### config.mk
export PLATFORM = asap7
export DESIGN_NAME = muldiv_issue_controller_flat
export DESIGN_NICKNAME = d
export VERILOG_FILES = /design/src/rtl/muldiv_issue_controller_if.sv /design/src/rtl/muldiv_issue_controller.sv /design/src/flat_wrapper.sv
export SDC_FILE = /design/constraint.sdc
export NUM_CORES = 1
export LEC_CHECK = 0
export BUFFER_PORTS_ARGS = -buffer_cell BUFx2_ASAP7_75t_R
export CORE_MARGIN = 3
export CORE_UTILIZATION = 49
export CORNER = WC
export CTS_CLUSTER_SIZE = 14
export DETAILED_ROUTE_END_ITERATION = 6
export GPL_ROUTABILITY_DRIVEN = 0
export PLACE_DENSITY = 0.76
export SLEW_MARGIN = 25
export SYNTH_ARGS = -nofsm -noshare
export SYNTH_HDL_FRONTEND = slang
export SYNTH_SLANG_ARGS = --single-unit
### constraint.sdc
# times in ps, capacitances in fF
create_clock -name clk -period 340 [get_ports clk]
set_input_delay 17 -clock clk [delete_from_list [all_inputs] [get_ports clk]]
set_output_delay 17 -clock clk [all_outputs]
set_load 2 [all_outputs]
### src/rtl/muldiv_issue_controller_if.sv
// Pipeline <-> mul/div issue controller signal bundle.
//   master : EX-stage/pipeline side; drives the op description, flush and external stall.
//   slave  : issue controller; returns the structure stall, unit control pulses and status.
// Signals:
//   isMulDiv, mulDivCode[2:0], op2IsZero, isBranchPredictMiss, extStall  (master -> slave)
//   mulDivStall, unitStart, unitKill, resultValid, busy, curCode[2:0]    (slave -> master)
interface muldiv_issue_controller_if;
  logic       isMulDiv;
  logic [2:0] mulDivCode;
  logic       op2IsZero;
  logic       isBranchPredictMiss;
  logic       extStall;
  logic       mulDivStall;
  logic       unitStart;
  logic       unitKill;
  logic       resultValid;
  logic       busy;
  logic [2:0] curCode;

  modport master (
    output isMulDiv, mulDivCode, op2IsZero, isBranchPredictMiss, extStall,
    input  mulDivStall, unitStart, unitKill, resultValid, busy, curCode
  );

  modport slave (
    input  isMulDiv, mulDivCode, op2IsZero, isBranchPredictMiss, extStall,
    output mulDivStall, unitStart, unitKill, resultValid, busy, curCode
  );
endinterface

### src/rtl/muldiv_issue_controller.sv
// Mul/div issue controller for the execute stage.
// Detects a mul/div op in EX, pulses unitStart, holds the front of the pipe with a
// structure stall for the op's latency, then presents resultValid until the op moves
// to EX/MEM. A branch mispredict kills an in-flight op.
// Ports:
//   clk  : pipeline clock; state advances on the falling edge, like the stage registers
//   rst  : asynchronous, active-low reset
//   bus  : muldiv_issue_controller_if.slave (op inputs, stall/control/status outputs)
module muldiv_issue_controller #(
  parameter int MUL_LATENCY   = 3,
  parameter int DIV_LATENCY   = 34,
  parameter int DIV_ZERO_FAST = 1,
  parameter int CNT_W         = 6
) (
  input  logic                        clk,
  input  logic                        rst,
  muldiv_issue_controller_if.slave    bus
);

  typedef enum logic [1:0] {IDLE, RUN, DONE} state_t;

  state_t            state, state_nxt;
  logic [CNT_W-1:0]  cnt, cnt_nxt;
  logic [2:0]        cur_code, cur_code_nxt;
  logic [CNT_W-1:0]  lat;
  logic              issue;
  logic              unit_start, stall, kill, res_valid;

  // Stall length of the op currently presented in EX.
  always_comb begin
    if (bus.mulDivCode[2]) begin
      if ((DIV_ZERO_FAST != 0) && bus.op2IsZero) lat = CNT_W'(1);
      else                                       lat = CNT_W'(DIV_LATENCY);
    end else begin
      lat = CNT_W'(MUL_LATENCY);
    end
  end

  // rst gates issue so every output reads 0 while reset is held, even with isMulDiv high.
  assign issue = rst && (state == IDLE) && bus.isMulDiv && !bus.isBranchPredictMiss;

  always_comb begin
    state_nxt    = state;
    cnt_nxt      = cnt;
    cur_code_nxt = cur_code;
    unit_start   = 1'b0;
    stall        = 1'b0;
    kill         = 1'b0;
    res_valid    = 1'b0;
    case (state)
      IDLE: begin
        if (issue) begin
          unit_start   = 1'b1;
          stall        = 1'b1;
          cnt_nxt      = lat - CNT_W'(1);
          cur_code_nxt = bus.mulDivCode;
          state_nxt    = (lat == CNT_W'(1)) ? DONE : RUN;
        end
      end
      RUN: begin
        if (bus.isBranchPredictMiss) begin
          kill      = 1'b1;
          cnt_nxt   = '0;
          state_nxt = IDLE;
        end else begin
          // extStall does not pause the count: the unit runs independently of the pipe.
          stall   = 1'b1;
          cnt_nxt = cnt - CNT_W'(1);
          if (cnt == CNT_W'(1)) state_nxt = DONE;
        end
      end
      DONE: begin
        if (bus.isBranchPredictMiss) begin
          kill      = 1'b1;
          cnt_nxt   = '0;
          state_nxt = IDLE;
        end else begin
          // isMulDiv is still high here for the same op; only leaving DONE frees the slot.
          res_valid = 1'b1;
          if (!bus.extStall) state_nxt = IDLE;
        end
      end
      default: begin
        state_nxt = IDLE;
        cnt_nxt   = '0;
      end
    endcase
  end

  always_ff @(negedge clk or negedge rst) begin
    if (!rst) begin
      state    <= IDLE;
      cnt      <= '0;
      cur_code <= 3'd0;
    end else begin
      state    <= state_nxt;
      cnt      <= cnt_nxt;
      cur_code <= cur_code_nxt;
    end
  end

  assign bus.unitStart   = unit_start;
  assign bus.mulDivStall = stall;
  assign bus.unitKill    = kill;
  assign bus.resultValid = res_valid;
  assign bus.busy        = (state != IDLE);
  assign bus.curCode     = cur_code;

endmodule
### src/flat_wrapper.sv
// flat-port wrapper written by rule: the top's interface ports become plain ports
module muldiv_issue_controller_flat 
#(
  parameter int MUL_LATENCY   = 3,
  parameter int DIV_LATENCY   = 34,
  parameter int DIV_ZERO_FAST = 1,
  parameter int CNT_W         = 6
)
  (clk, rst, bus_isMulDiv, bus_mulDivCode, bus_op2IsZero, bus_isBranchPredictMiss, bus_extStall, bus_mulDivStall, bus_unitStart, bus_unitKill, bus_resultValid, bus_busy, bus_curCode);
  muldiv_issue_controller_if bus_i ();
  input  logic clk;
  input  logic rst;
  input wire logic [$bits(bus_i.isMulDiv)-1:0] bus_isMulDiv;
  input wire logic [$bits(bus_i.mulDivCode)-1:0] bus_mulDivCode;
  input wire logic [$bits(bus_i.op2IsZero)-1:0] bus_op2IsZero;
  input wire logic [$bits(bus_i.isBranchPredictMiss)-1:0] bus_isBranchPredictMiss;
  input wire logic [$bits(bus_i.extStall)-1:0] bus_extStall;
  output wire logic [$bits(bus_i.mulDivStall)-1:0] bus_mulDivStall;
  output wire logic [$bits(bus_i.unitStart)-1:0] bus_unitStart;
  output wire logic [$bits(bus_i.unitKill)-1:0] bus_unitKill;
  output wire logic [$bits(bus_i.resultValid)-1:0] bus_resultValid;
  output wire logic [$bits(bus_i.busy)-1:0] bus_busy;
  output wire logic [$bits(bus_i.curCode)-1:0] bus_curCode;
  assign bus_i.isMulDiv = bus_isMulDiv;
  assign bus_i.mulDivCode = bus_mulDivCode;
  assign bus_i.op2IsZero = bus_op2IsZero;
  assign bus_i.isBranchPredictMiss = bus_isBranchPredictMiss;
  assign bus_i.extStall = bus_extStall;
  assign bus_mulDivStall = bus_i.mulDivStall;
  assign bus_unitStart = bus_i.unitStart;
  assign bus_unitKill = bus_i.unitKill;
  assign bus_resultValid = bus_i.resultValid;
  assign bus_busy = bus_i.busy;
  assign bus_curCode = bus_i.curCode;
  muldiv_issue_controller #(.MUL_LATENCY(MUL_LATENCY), .DIV_LATENCY(DIV_LATENCY), .DIV_ZERO_FAST(DIV_ZERO_FAST), .CNT_W(CNT_W)) u_core (.clk(clk), .rst(rst), .bus(bus_i));
endmodule
==> results.yml, run 1 <==
setup_path:
  crit_required_ps: 323
  r2r_end: "u_core.cnt[5]"
  startpoint: "u_core.state[1]"
  cp-endpoint: "bus_mulDivStall"
  startpoint_type: "register"
  path_max_fanout: 3
  crit_type: "reg2out"
  cp-end-kind: "primary output"
  critPathMaxStageDelay_ps: 91
  cp_slowest_cell: "DFFASRHQNx1"
  r2r-start: "u_core.state[1]"
  ff2ff_path_depth: 8
  r2r_slack_ps: -88
  path_cells: "AND2x4 > INVx4 > OR4x2 > NAND2x2 > BUFx6f"
  critPathArrivalTime_ps: 525
clock_network:
  clock_path_buffers: 2
  clk_pin_slew_ps: 18
  cts_max_level: 1
  postCtsHoldBufs: 0
  clock_latency_ps: 82
  cts.sinks: 11
  cts_tree: "built"
  clockRootBuffer: "BUFx2"
  cts_buffers: 3
cells_and_area:
  final_area_um2: 17.4
  n_antenna_cell: 0
  area_growth_pct: 60.1
  layout_commonest_cell: "BUFx2"
  fillCellCount: 87
  nets: 165
  final_util: 0.866
  drive_gt1_frac: 0.542
  final_cells: 187
  final_cell_mix: "BUFx2, INVx1, DFFASRHQNx1, TIEHIx1"
placed_design:
  dp_hpwl_um: 226
  pre_cts_ws_ps: -123
  dp.cells: 160
  postPlaceCellArea_um2: 15.0
  io_buffer_count: 16
synth:
  synth_seq_area_share: 0.384
  synth_compound_area_frac: 0.254
  synthXorXnorAreaFrac: 0.0296
  synthSimpleGateAreaFrac: 0.239
  syn_area_per_cell_um2: 0.136
  async_reset_ff_frac: 1.00
  synth_ff_type: "DFFASRHQNx1"
  ys_warn_count: 1
  synth_area_um2: 10.8
  synthCells: 80
  ys_ff_latch: 11
  synth_cell_types: 27
  synth_comb_area_leader: "compound AO/OA/AOI/OAI gates"
  synthAdderAreaFrac: 0
grt:
  overflow: 0
  grt_busiest_layer: "M3"
  m3_usage: 0.0789
  grt_util_all_layers: 0.0363
  grt_pass1_vias: 1081
  m2_usage: 0.0623
  use_m4: 0.0203
  grt_pass1_wl_um: 519
  grt_max_degree: 12
run:
  drv_cap: 0
routing:
  drt_iter0_drc: 8
  first_pass_iters: 2
  post-route-drc-count: 0
  via_per_inst: 5.91
  wl_per_cell_um: 1.83
  drtAntennaViolNets: 0
  num_vias: 1106
  wirelength_um: 342
run_status:
  violations: "negative setup slack"
  status: "finished with violations"
pwr:
  p_clk_frac: 0.120
  power.leakage_nw: 199
  seqPwrFrac: 0.228
  powerDensity_nw_per_um2: 14800
  p_int_mw: 0.153
  peakVddDrop_mv: 6.21
  p_switching_mw: 0.104
  power_frac_comb: 0.653
  swShare: 0.404
floorplan:
  coreArea_um2: 20.1
  num_rows: 16
  dieHeight_um: 10.7
  fp.dieArea_um2: 115
  die_w_um: 10.7
  ioPinCount: 17
  initial_core_util: 0.541
sta:
  finalMaxSlewViolations: 0
  max_slew_margin: 0.680
  setup_tns_ps: -1769
  tightest_slew_ps: 103
  finalSetupViolCount: 19
  fin_ws_ps: -202
  hold_violations: 0
  rsz0062_at_grt: "yes"
  clock_skew_ps: 6.73
worst_hold_path:
  hp-class: "reg2reg"
[kinds of logic after synthesis]
family,Yosys count
XOR/XNOR,2
other,1
AO/OA/AOI/OAI,22
AND/OR/NAND/NOR,28
buffers and inverters,16
flip-flops,11
[cells in the mapped netlist (all sizes together) (3+ instances only)]
cell type | number | area [µm²]
DFFASRHQN | 11 | 4.17
AND3 | 3 | 0.262
OAI22 | 4 | 0.583
OAI21 | 3 | 0.350
OR3 | 3 | 0.262
OA22 | 3 | 0.437
NAND2 | 8 | 0.700
OR2 | 3 | 0.262
NOR2 | 3 | 0.262
INV | 14 | 0.671
OA21 | 5 | 0.510
AND2 | 4 | 0.408
[flip-flops by register name (all words and copies together) (netlist names)]
signal              flops
u_core.state            2
u_core.bus.curCode      3
u_core.cnt              6
[power by group through the flow]
stage | Combinational [mW] | Sequential (mW) | Clock, mW
floorplan | 0.0957 | 0.0637 | 0.00610
global placement | 0.134 | 0.0574 | 0.00610
detailed placement | 0.135 | 0.0580 | 0.00610
CTS | 0.162 | 0.0576 | 0.0304
global route | 0.174 | 0.0590 | 0.0338
finish | 0.167 | 0.0584 | 0.0307
[worst min-delay path by stage]
stage / from / end / slack [ps] / depth (start not counted)
6_report: u_core.cnt[5] / u_core.cnt[5] / 96 / 1
5_1_grt: u_core.cnt[5] / u_core.cnt[5] / 98 / 1
3_3_place_gp: u_core.cnt[5] / u_core.cnt[5] / 89 / 1
3_5_place_dp: u_core.cnt[5] / u_core.cnt[5] / 92 / 1
4_1_cts: u_core.cnt[5] / u_core.cnt[5] / 92 / 1
2_1_floorplan: bus_isBranchPredictMiss / bus_unitKill / 63 / 1
[through the flow]
| stage | hold slack [ps] | power [mW] |
|---|---|---|
| after floorplan | 63.1 | 0.166 |
| after global placement | 89.4 | 0.197 |
| after detailed placement | 91.9 | 0.199 |
| after CTS | 91.9 | 0.250 |
| after global routing | 98.4 | 0.266 |
| final | 95.8 | 0.256 |
[layer usage]
| metal | up-vias | routed length (µm) |
|---|---|---|
| M6 | 0 | 0 |
| M2 | 577 | 99 |
| M5 | 0 | 16 |
| M7 | - | 0 |
| M3 | 92 | 186 |
| M4 | 23 | 40 |
| M1 | 414 | - |
[critical path, delay by kind of cell (launching register included)]
kind,cells,cell delay (ps)
AND/OR/NAND/NOR,3,141
flip-flops,1,91
buffers and inverters,2,38
[layout make-up]
cell class / count / area, µm² / share of cell area
multi-input combinational: 52 / 5.92 / 0.341
timing repair buffer: 53 / 4.46 / 0.257
sequential: 11 / 4.17 / 0.240
tap: 32 / 0.933 / 0.0537
inverter: 13 / 0.656 / 0.0378
clock inverter: 12 / 0.525 / 0.0302
tie: 11 / 0.481 / 0.0277
clock buffer: 3 / 0.219 / 0.0126
[what timing repair did]
action                     CTS  global route
hold endpoints to repair     0             0
setup endpoints to repair   18            19
gates resized for setup     22             1
pin swaps                    5             3
setup buffers               12             2
(Power assumes the default switching activity.)
==> run 2: changes to the inputs <==
- PLACE_DENSITY: 0.76 -> 0.81
- RECOVER_POWER: default -> 100
==> run 2 against run 1 <==
Net effect:
- the flow still finishes with violations (negative setup slack)
- global-route usage shrank 0.45 points
- clock-buffer cell count is the same
- highest routed layer unchanged
- flip-flop and latch count is the same
- sequential share of layout area rose by 0.43 points
- setup slack worse by 0.96 ps
- critical path type unchanged
- routed wire length is 14% lower
- first-iteration DRC count rose by 130%
==> results.yml, run 2 (same netlist as run 1, synthesis figures left out) <==
run_status:
  status: "finished with violations"
  violations: "negative setup slack"
cells_and_area:
  area_growth_pct: 57.3
  final_cell_mix: "BUFx2, INVx1, DFFASRHQNx1, TIEHIx1, BUFx6f"
  top_register: "u_core.cnt"
  largest_reg_flops: 6
  fillCellCount: 81
  layout_commonest_cell: "BUFx2"
  drive_gt1_frac: 0.527
  nets: 158
  final_cells: 180
  multi_input_area_um2: 5.86
  ff_latch_area_um2: 4.17
  n_antenna_cell: 0
setup_path:
  crit_type: "reg2out"
  critPathMaxStageDelay_ps: 90
  cp_slowest_cell: "DFFASRHQNx1"
  r2r_slack_ps: -56
  cp-end-kind: "primary output"
  startpoint: "u_core.state[1]"
  r2r-start: "u_core.state[1]"
  crit_required_ps: 323
  critPathArrivalTime_ps: 526
  startpoint_type: "register"
  path_max_fanout: 4
  r2r_end: "u_core.cnt[5]"
  ff2ff_path_depth: 7
  path_cells: "AND2x4 > INVx4 > OR4x2 > NAND2x2 > BUFx6f"
floorplan:
  initial_core_util: 0.541
  ioPinCount: 17
  dieHeight_um: 10.7
  fp.dieArea_um2: 115
  die_w_um: 10.7
  num_rows: 16
  coreArea_um2: 20.1
routing:
  drtAntennaViolNets: 0
  first_pass_iters: 4
  num_vias: 1024
  wl_per_cell_um: 1.63
  post-route-drc-count: 0
  wirelength_um: 293
  via_per_inst: 5.69
  drt_iter0_drc: 18
grt:
  grt_pass1_wl_um: 454
  grt_pass1_vias: 1003
  overflow: 0
  grt_max_degree: 10
  grt_util_all_layers: 0.0318
worst_hold_path:
  hp-class: "reg2reg"
  hold_path_depth: 1
  min_to: "u_core.cnt[5]"
  hp-start: "u_core.cnt[5]"
sta:
  tightest_slew_ps: 102
  clock_skew_ps: 7.08
  max_slew_margin: 0.681
  hold_violations: 0
  fin_ws_ps: -203
  rsz0062_at_grt: "yes"
  finalSetupViolCount: 18
  finalMaxSlewViolations: 0
placed_design:
  dp.cells: 156
  io_buffer_count: 16
  dp_hpwl_um: 226
run:
  drv_cap: 0
pwr:
  powerDensity_nw_per_um2: 14900
  p_int_mw: 0.153
  p_clk_frac: 0.120
  p_switching_mw: 0.101
  power.leakage_nw: 197
  peakVddDrop_mv: 5.80
  swShare: 0.396
  seqPwrFrac: 0.231
  power_frac_comb: 0.650
  power_mw: 0.254
clock_network:
  clk_pin_slew_ps: 17
  clock_latency_ps: 83
  cts_tree: "built"
  clock_path_buffers: 2
  clockRootBuffer: "BUFx2"
  cts_buffers: 3
  cts.sinks: 11
  cts_max_level: 1
[run 2: how the worst max path moves through the flow]
stage / to / slack (ps) / depth (start not counted)
floorplan: bus_mulDivStall / -147 / 4
global placement: bus_mulDivStall / -121 / 5
detailed placement: bus_mulDivStall / -123 / 5
CTS: bus_mulDivStall / -202 / 5
global route: bus_mulDivStall / -215 / 5
finish: bus_mulDivStall / -203 / 5
[run 2: area by class of cell]
cell class | count | area share
Clock buffer | 3 | 0.0128
Clock inverter | 12 | 0.0308
Inverter | 13 | 0.0393
Multi-Input combinational cell | 52 | 0.344
Sequential cell | 11 | 0.244
Tap cell | 32 | 0.0547
Tie cell | 11 | 0.0282
Timing Repair Buffer | 46 | 0.246
[run 2: power by group through the flow]
| stage | registers (mW) | logic [mW] | clock network [mW] |
|---|---|---|---|
| 2_1_floorplan | 0.0637 | 0.0957 | 0.00610 |
| 5_1_grt | 0.0594 | 0.172 | 0.0334 |
| 3_3_place_gp | 0.0579 | 0.132 | 0.00610 |
| 6_report | 0.0586 | 0.165 | 0.0304 |
| 4_1_cts | 0.0583 | 0.153 | 0.0306 |
| 3_5_place_dp | 0.0587 | 0.134 | 0.00610 |
[run 2: metrics by stage]
stage | utilization | hold slack (ps) | area [µm²] | TNS [ps] | setup slack (ps)
2_1_floorplan | - | 63.1 | 11.4 | -770 | -147
3_3_place_gp | 0.735 | 89.4 | 14.7 | -1491 | -121
3_5_place_dp | 0.735 | 88.9 | 14.7 | -1520 | -123
4_1_cts | 0.822 | 89.3 | 16.5 | -1330 | -202
5_1_grt | 0.850 | 92.2 | 17.1 | -1626 | -215
6_report | 0.850 | 91.4 | 17.1 | -1487 | -203
[run 2: metal layers]
layer | up-vias | wire (µm) | part of all wire | GRT usage
M7 | - | 0 | 0 | 0
M6 | 0 | 0 | 0 | 0
M5 | 0 | 21 | 0.072 | 0.0176
M4 | 23 | 34 | 0.12 | 0.0203
M3 | 69 | 142 | 0.48 | 0.0612
M2 | 532 | 94 | 0.32 | 0.0571
M1 | 400 | - | - | -
[run 2: critical path, delay by kind of cell, from the launching register on]
family | cells | cell delay, ps
flip-flops | 1 | 90
AND/OR/NAND/NOR | 3 | 144
buffers and inverters | 2 | 37
[run 2: repair_timing]
action / 4_1_cts / 5_1_grt
gates resized for setup: 24 / 6
pin swaps: 5 / 3
hold buffers: 0 / 0
setup buffers: 5 / 5
endpoints found under the setup margin: 18 / 19
cloned: 0 / 0
